[config.mk]
export PLATFORM = asap7
export DESIGN_NAME = ysyx_23060236_muldiv_ctrl
export DESIGN_NICKNAME = d
export VERILOG_FILES = /design/src/rtl/ysyx_23060236_muldiv_ctrl.sv
export SDC_FILE = /design/constraint.sdc
export NUM_CORES = 1
export LEC_CHECK = 0
export BUFFER_PORTS_ARGS = -buffer_cell BUFx2_ASAP7_75t_R
export CAP_MARGIN = 20
export CELL_PAD_IN_SITES_DETAIL_PLACEMENT = 1
export CELL_PAD_IN_SITES_GLOBAL_PLACEMENT = 1
export CORE_MARGIN = 1
export CORE_UTILIZATION = 37
export CORNER = BC
export DETAILED_ROUTE_END_ITERATION = 6
export PLACE_DENSITY_LB_ADDON = 0.1
export SYNTH_ARGS = -nofsm -noshare
export SYNTH_HDL_FRONTEND = slang
export SYNTH_SLANG_ARGS = --single-unit
[constraint.sdc]
# times in ps, capacitances in fF
create_clock -name clock -period 310 [get_ports clock]
set_input_delay 31 -clock clock [delete_from_list [all_inputs] [get_ports clock]]
set_output_delay 31 -clock clock [all_outputs]
set_load 1 [all_outputs]
[src/rtl/ysyx_23060236_muldiv_ctrl.sv]
// ysyx_23060236_muldiv_ctrl
// Sequencer between the EXU issue point and the shared iterative multiplier
// and divider. Takes one RV32M op per handshake, drives the selected unit,
// holds the result until writeback takes it, and drops results that a
// redirect flush has killed. The unit that owns an op is always f3[2]
// (0 = multiplier, 1 = divider).
//
// Optional feature: define MULDIV_CORNER_BYPASS_EN to answer divide-by-zero
// and signed overflow divisions directly from the request, without starting
// the divider. Without it every division goes through the divider.
module ysyx_23060236_muldiv_ctrl #(
  parameter int XLEN  = 32,
  parameter int TAG_W = 5
) (
  input  logic             clock,
  input  logic             reset,
  // request side
  input  logic             req_valid,
  output logic             req_ready,
  input  logic [2:0]       req_funct3,
  input  logic [TAG_W-1:0] req_rd,
  input  logic [XLEN-1:0]  req_src1,
  input  logic [XLEN-1:0]  req_src2,
  input  logic             flush,
  // multiplier
  output logic             mul_valid,
  input  logic             mul_ready,
  output logic [1:0]       mul_sign,
  output logic [XLEN-1:0]  mul1,
  output logic [XLEN-1:0]  mul2,
  input  logic [XLEN-1:0]  mul_high,
  input  logic [XLEN-1:0]  mul_low,
  input  logic             mul_outvalid,
  // divider
  output logic             div_valid,
  input  logic             div_ready,
  output logic             div_sign,
  output logic [XLEN-1:0]  div1,
  output logic [XLEN-1:0]  div2,
  input  logic [XLEN-1:0]  div_res,
  input  logic [XLEN-1:0]  div_rem,
  input  logic             div_outvalid,
  // response side
  output logic             rsp_valid,
  input  logic             rsp_ready,
  output logic [TAG_W-1:0] rsp_rd,
  output logic [XLEN-1:0]  rsp_data,
  output logic             busy
);

  typedef enum logic [2:0] {
    S_IDLE,
    S_ISSUE,
    S_WAIT,
    S_DRAIN,
    S_RESP
  } state_e;

  state_e           state_q, state_d;
  logic [2:0]       f3_q, f3_d;
  logic [TAG_W-1:0] rd_q, rd_d;
  logic [XLEN-1:0]  src1_q, src1_d;
  logic [XLEN-1:0]  src2_q, src2_d;
  logic [XLEN-1:0]  data_q, data_d;

  logic             is_div;
  logic             unit_ready;
  logic             unit_outvalid;
  logic [XLEN-1:0]  unit_result;

  // Per-op unit selection and result steering, all from the latched funct3.
  assign is_div        = f3_q[2];
  assign unit_ready    = is_div ? div_ready : mul_ready;
  assign unit_outvalid = is_div ? div_outvalid : mul_outvalid;
  assign unit_result   = is_div ? (f3_q[1] ? div_rem : div_res)
                                : ((f3_q[1:0] == 2'b00) ? mul_low : mul_high);

  // Request handshake: only when idle, and never in a cycle being flushed.
  assign req_ready = (state_q == S_IDLE) & ~flush;

  // Unit drive: start request is held through ISSUE until the unit accepts.
  assign mul_valid = (state_q == S_ISSUE) & ~is_div;
  assign div_valid = (state_q == S_ISSUE) &  is_div;
  assign mul1      = src1_q;
  assign mul2      = src2_q;
  assign div1      = src1_q;
  assign div2      = src2_q;
  // mulhu -> both unsigned, mulhsu -> only src1 signed, mul/mulh -> both signed.
  assign mul_sign  = (f3_q[1:0] == 2'b11) ? 2'b00 :
                     (f3_q[1:0] == 2'b10) ? 2'b10 : 2'b11;
  assign div_sign  = ~f3_q[0];

  assign rsp_valid = (state_q == S_RESP);
  assign rsp_rd    = rd_q;
  assign rsp_data  = data_q;
  assign busy      = (state_q != S_IDLE);

`ifdef MULDIV_CORNER_BYPASS_EN
  localparam logic [XLEN-1:0] INT_MIN = {1'b1, {(XLEN-1){1'b0}}};

  logic            corner_zero;
  logic            corner_ovf;
  logic            corner_hit;
  logic [XLEN-1:0] corner_result;

  // Division corners resolved straight from the incoming request operands.
  assign corner_zero   = (req_src2 == '0);
  assign corner_ovf    = ~req_funct3[0] & (req_src1 == INT_MIN) & (req_src2 == '1);
  assign corner_hit    = req_funct3[2] & (corner_zero | corner_ovf);
  assign corner_result = req_funct3[1] ? (corner_zero ? req_src1 : '0)
                                       : (corner_zero ? '1 : INT_MIN);
`endif

  // Next-state and datapath capture logic for the op sequencer.
  always_comb begin
    // NOTE: every variable gets its hold value first so no path through the
    // case statement leaves one unassigned, which would infer a latch.
    state_d = state_q;
    f3_d    = f3_q;
    rd_d    = rd_q;
    src1_d  = src1_q;
    src2_d  = src2_q;
    data_d  = data_q;

    unique case (state_q)
      S_IDLE: begin
        if (req_valid && req_ready) begin
          f3_d    = req_funct3;
          rd_d    = req_rd;
          src1_d  = req_src1;
          src2_d  = req_src2;
          state_d = S_ISSUE;
`ifdef MULDIV_CORNER_BYPASS_EN
          if (corner_hit) begin
            data_d  = corner_result;
            state_d = S_RESP;
          end
`endif
        end
      end
      S_ISSUE: begin
        // A flush before the unit accepts means nothing was started; a flush
        // on the accept cycle leaves a result in flight that must be drained.
        if (flush) begin
          state_d = unit_ready ? S_DRAIN : S_IDLE;
        end else if (unit_ready) begin
          state_d = S_WAIT;
        end
      end
      S_WAIT: begin
        if (flush) begin
          state_d = unit_outvalid ? S_IDLE : S_DRAIN;
        end else if (unit_outvalid) begin
          data_d  = unit_result;
          state_d = S_RESP;
        end
      end
      S_DRAIN: begin
        if (unit_outvalid) begin
          state_d = S_IDLE;
        end
      end
      S_RESP: begin
        if (flush || rsp_ready) begin
          state_d = S_IDLE;
        end
      end
      default: state_d = S_IDLE;
    endcase
  end

  // State and operand/result registers; reset returns everything to zero.
  always_ff @(posedge clock or negedge reset) begin
    if (!reset) begin
      state_q <= S_IDLE;
      f3_q    <= '0;
      rd_q    <= '0;
      src1_q  <= '0;
      src2_q  <= '0;
      data_q  <= '0;
    end else begin
      // NOTE: non-blocking assignments so every flop samples its _d value
      // from before this edge, independent of statement order.
      state_q <= state_d;
      f3_q    <= f3_d;
      rd_q    <= rd_d;
      src1_q  <= src1_d;
      src2_q  <= src2_d;
      data_q  <= data_d;
    end
  end

endmodule

Word-level counts from Yosys, hierarchy flattened:

Index checks and enable logic that the tools add are counted.

* bits in registers: 107
* input bits: 209
* output and inout bits: 173
* word-level logic and storage cells: 48

* eq/ne operators: 11
* muxes and demuxes: 17
* bitwise logic cells: 6
* reductions and logical operators: 8

Operators with widths (number)
* 2-to-1 mux 32 bit: 3
* 2-to-1 mux 3 bit: 7
* one-hot mux 3 bit (5 select lines): 1
* == test 3 x 2 -> 1 bit (second input constant): 2
* 2-to-1 mux 2 bit: 3
* inequality test 3 bit (second input constant): 2
* AND reduction 5 bit: 1
* == test 2 bit (second input constant): 2
* inequality test 2 x 1 -> 1 bit (second input constant): 2
* AND 1 bit: 3
* == test 3 x 1 -> 1 bit (second input constant): 1
* == test 3 bit (second input constant): 1
* zero test 3 bit: 1
* 2-to-1 mux 1 bit: 3
* NOT 1 bit: 3
* AND reduction 3 bit: 1
* nonzero test 3 bit: 1
* zero test 2 bit: 1
* inequality test 2 bit (second input constant): 1
* AND reduction 2 bit: 1
* logical AND 1 bit: 1
* logical OR 1 bit: 1

Depth between registers and ports, before layout:

* depth after elaboration: 5
* depth in mapped cells: 8
* depth with buffers taken out: 5

Least setup slack after synthesis:

No wires, ideal clock.

* kind: flip-flop to flip-flop
* start point: reg f3_q[2]
* end point: reg data_q[10] (netlist: rsp_data[10])
* library setup time: 14.6 ps
* data arrival time: 172.5 ps
* required time: 295.4 ps
* slack: 122.8 ps
* stages on the path, launching flop included: 9
* path buffers: 3
* clock period less this slack: 187.2 ps
* cell sequence: DFFASRHQNx1 > BUFx6f > AND2x2 > AO21x2 > AND5x2 > BUFx12f > BUFx12f > OAI21x1 > OA21x2

* cells in the longest elaborated chain, start to end: 2
* elaborated cells between the ends (all ways): 3
* those cells by class: mux (2); reduce/logical (1)

Ends and longest elaborated chain
* start, declared: line 60 `logic [2:0] f3_q, f3_d;`
* start signal, assigned: line 176 `f3_q <= '0;`
* start signal, assigned: line 185 `f3_q <= f3_d;`
* 2-to-1 mux 1 bit: line 74 `assign unit_outvalid = is_div ? div_outvalid : mul_outvalid;`
* AND reduction 3 bit (no line)
* end signal, assigned: line 189 `data_q <= data_d;`
* end, declared: line 64 `logic [XLEN-1:0] data_q, data_d;`

Parallel ways exist; a longest one is shown, timed or not.
A chain may end at the register's enable or synchronous reset.

Final worst setup path:

* start point: reg f3_q[1]
* end point: out mul_sign[1]

* cells in the longest elaborated chain, start to end: 2

Ends and longest elaborated chain
* == test 2 bit: line 89 `assign mul_sign = (f3_q[1:0] == 2'b11) ? 2'b00 :`
* 2-to-1 mux 2 bit: line 89
* end, declared: line 28 `output logic [1:0] mul_sign,`

No other way between the ends.

==> flow_metrics.tcl <==
set metrics [dict create \
    status "completed" \
    place_area_sq_um 121 \
    synth_seq_area_share 0.439 \
    synth_cells 750 \
    clkLatencyLatePin_ps 51 \
    cp.required_ps 279 \
    core-area_sq_um 247 \
    startpoint_type "register" \
    arrival_ps 220 \
    cts_root_buf "BUFx4" \
    r2r-start "f3_q[2]" \
    max_cap_violations 0 \
    vdd_ir_drop_max_mv 8.14 \
    fin_crit_ps 251 \
    async_flop_share 1.00 \
    setup_viol 0 \
    setup_tns_ps 0 \
    pin_count 382 \
    hold_violations 0 \
    endpoint_kind "output pin" \
    synth_warnings 1 \
    htree_levels 3 \
    grt_first_pass_wirelength_um 4040 \
    drt_first_iter_violations 147 \
    cts.clk_slew.worst_paths_ps 24 \
    cts_buffer_depth 2 \
    synth_ff_type "DFFASRHQNx1" \
    p_leak_nw 62.9 \
    min_from "req_src2[6]" \
    syn_area_sq_um 92.5 \
    dpl.hpwl_um 2020 \
    whs_ps 2.85 \
    power.total_w 0.00327 \
    drcViolationCount 0 \
    wire_per_inst_um 1.93 \
    grt_pass1_vias 8027 \
    vias 8163 \
    wl_m4_um 323 \
    drtAntennaViolNets 0 \
    initial_utilization 0.375 \
    track_usage 0.0984 \
    hp-class "in2reg" \
    drt_wl_total_um 2680 \
    grt_max_degree 108 \
    tightestPinTransition_ps 190 \
    antenna_cells 0 \
    post-route-period-util 0.811 \
    p_per_area_nw_per_um2 24800 \
    drv_slew 0 \
    cp-startpoint "f3_q[1]" \
    finalClockSkew_ps 3.94 \
    synth_cell_types 28 \
    fin_nets 1476 \
    synth_area_per_cell_sq_um 0.123 \
    cts_made_buffers 9 \
    cts_tree "built" \
    max_slew_margin 0.406 \
    max_freq_mhz 3980 \
    critPathMaxFanout 67 \
    vias_per_cell 5.88 \
    dr.pass1.iters 4 \
    worstSetupPathType "reg2out" \
    post-synth-top-area-cell "DFFASRHQNx1" \
    fp.dieW_um 17.8 \
    synth_top_area_frac 0.439 \
    rsz0062_at_grt "false" \
    rows 58 \
    wirelength_m2_um 925 \
    cts.repair.resized 0 \
    drive_gt1_frac 0.495 \
    min_path_cells 3 \
    finalWeightedCongestion 0.553 \
    die_h_um 17.8 \
    route.m3.wl_um 1220 \
    synthTopCellsByArea "DFFASRHQNx1 44%, INVx1 8.1%, OA211x2 8.1%" \
    design_area_sq_um 132 \
    yosys_register_bits 107 \
    syn2layout_area_growth_pct 42.2 \
    gr-total-overflow 0 \
    r2r_cells 7 \
    io_buffers 381 \
    cts.sinks 107 \
    dieArea_sq_um 317 \
]
[cell usage in the layout, fill, tap and decap left out, types with 2 or more instances in the layout]
master       Yosys  final
DFFASRHQNx1    107    107
AND5x2           1      2
INVx1          171    171
TIEHIx1          1    107
BUFx3           19      9
INVx5            0      4
BUFx2           86    496
OA21x2          33     33
AND2x2           2      2
AND4x1           2      2
NAND2x1         66     66
BUFx4            0      9
OAI21x1         32     32
OR3x1            2      2
OA211x2         64     64
NOR2x1          72     72
OR5x1            2      2
AO21x1          75     75
BUFx6f           1      4
AND3x1           2      2
[logic make-up after synthesis]
logic type,Yosys count,share of synthesized area
simple gates,154,0.151
flops,107,0.439
buf+inv,281,0.177
other cells,1,0.000473
compound gates,207,0.232
[Yosys cell counts, types with 3 or more instances]
cell type	number
OA21x2	33
INVx1	171
OA211x2	64
AO21x1	75
BUFx2	86
NOR2x1	72
DFFASRHQNx1	107
OAI21x1	32
BUFx3	19
BUFx12f	3
NAND2x1	66
[area by class of cell]
| class | instances | area, sq um |
|---|---|---|
| fill | 1994 | 115 |
| tap | 116 | 3.38 |
| timing repair buffer | 509 | 37.8 |
| clock buffer | 11 | 1.17 |
| multi-input combinational | 361 | 35.6 |
| inverter | 172 | 7.54 |
| tie | 107 | 4.68 |
| clock inverter | 5 | 0.758 |
| sequential | 107 | 40.6 |
[flip-flops by register name, indices dropped and copies added (netlist names)]
register / cells
div1: 32
div2: 32
f3_q: 3
rsp_data: 32
rsp_rd: 5
state_q: 3
[worst paths after layout]
path,endpoint,slack [ps]
setup / recovery,mul_sign[1],59
hold / removal,div2[6],3
setup reg to reg,rsp_data[15],78
hold reg to reg,rsp_data[1],49
max in group asynchronous,div2[20],202
min in group asynchronous,rsp_data[18],8
[stage by stage]
stage	utilization	setup slack, ps	instances
floorplan	-	123	856
global placement	0.490	82.9	1257
detailed placement	0.490	80.3	1257
CTS	0.523	56.2	1360
global route	0.533	47.5	1388
finish	0.533	58.5	1388
[critical path, stage by stage, from the launching register on]
cell and delay (ps):
DFFASRHQNx1 52, BUFx3 64, OR2x2 30, BUFx2 14
[timing repair]
action | in CTS | in global routing
setup buffers | 0 | 0
hold buffers | 87 | 27
hold endpoints to repair | 73 | 48
[metal layers]
metal / global-route usage / up-vias
M7: 0 / -
M2: 0.197 / 4190
M1: - / 3194
M6: 0 / 0
M4: 0.0501 / 203
M3: 0.189 / 574
M5: 0.0514 / 2
[power breakdown]
| group | leakage [nW] | internal [W] | switching [W] | total, W |
|---|---|---|---|---|
| Clock | 1.32 | 0.000104 | 0.000191 | 0.000295 |
| Sequential | 12.5 | 0.000900 | 0.000169 | 0.00107 |
| Combinational | 49.1 | 0.00101 | 0.000899 | 0.00190 |
| Total | 62.9 | 0.00201 | 0.00126 | 0.00327 |
No activity file was read; power rests on OpenSTA's default activity.
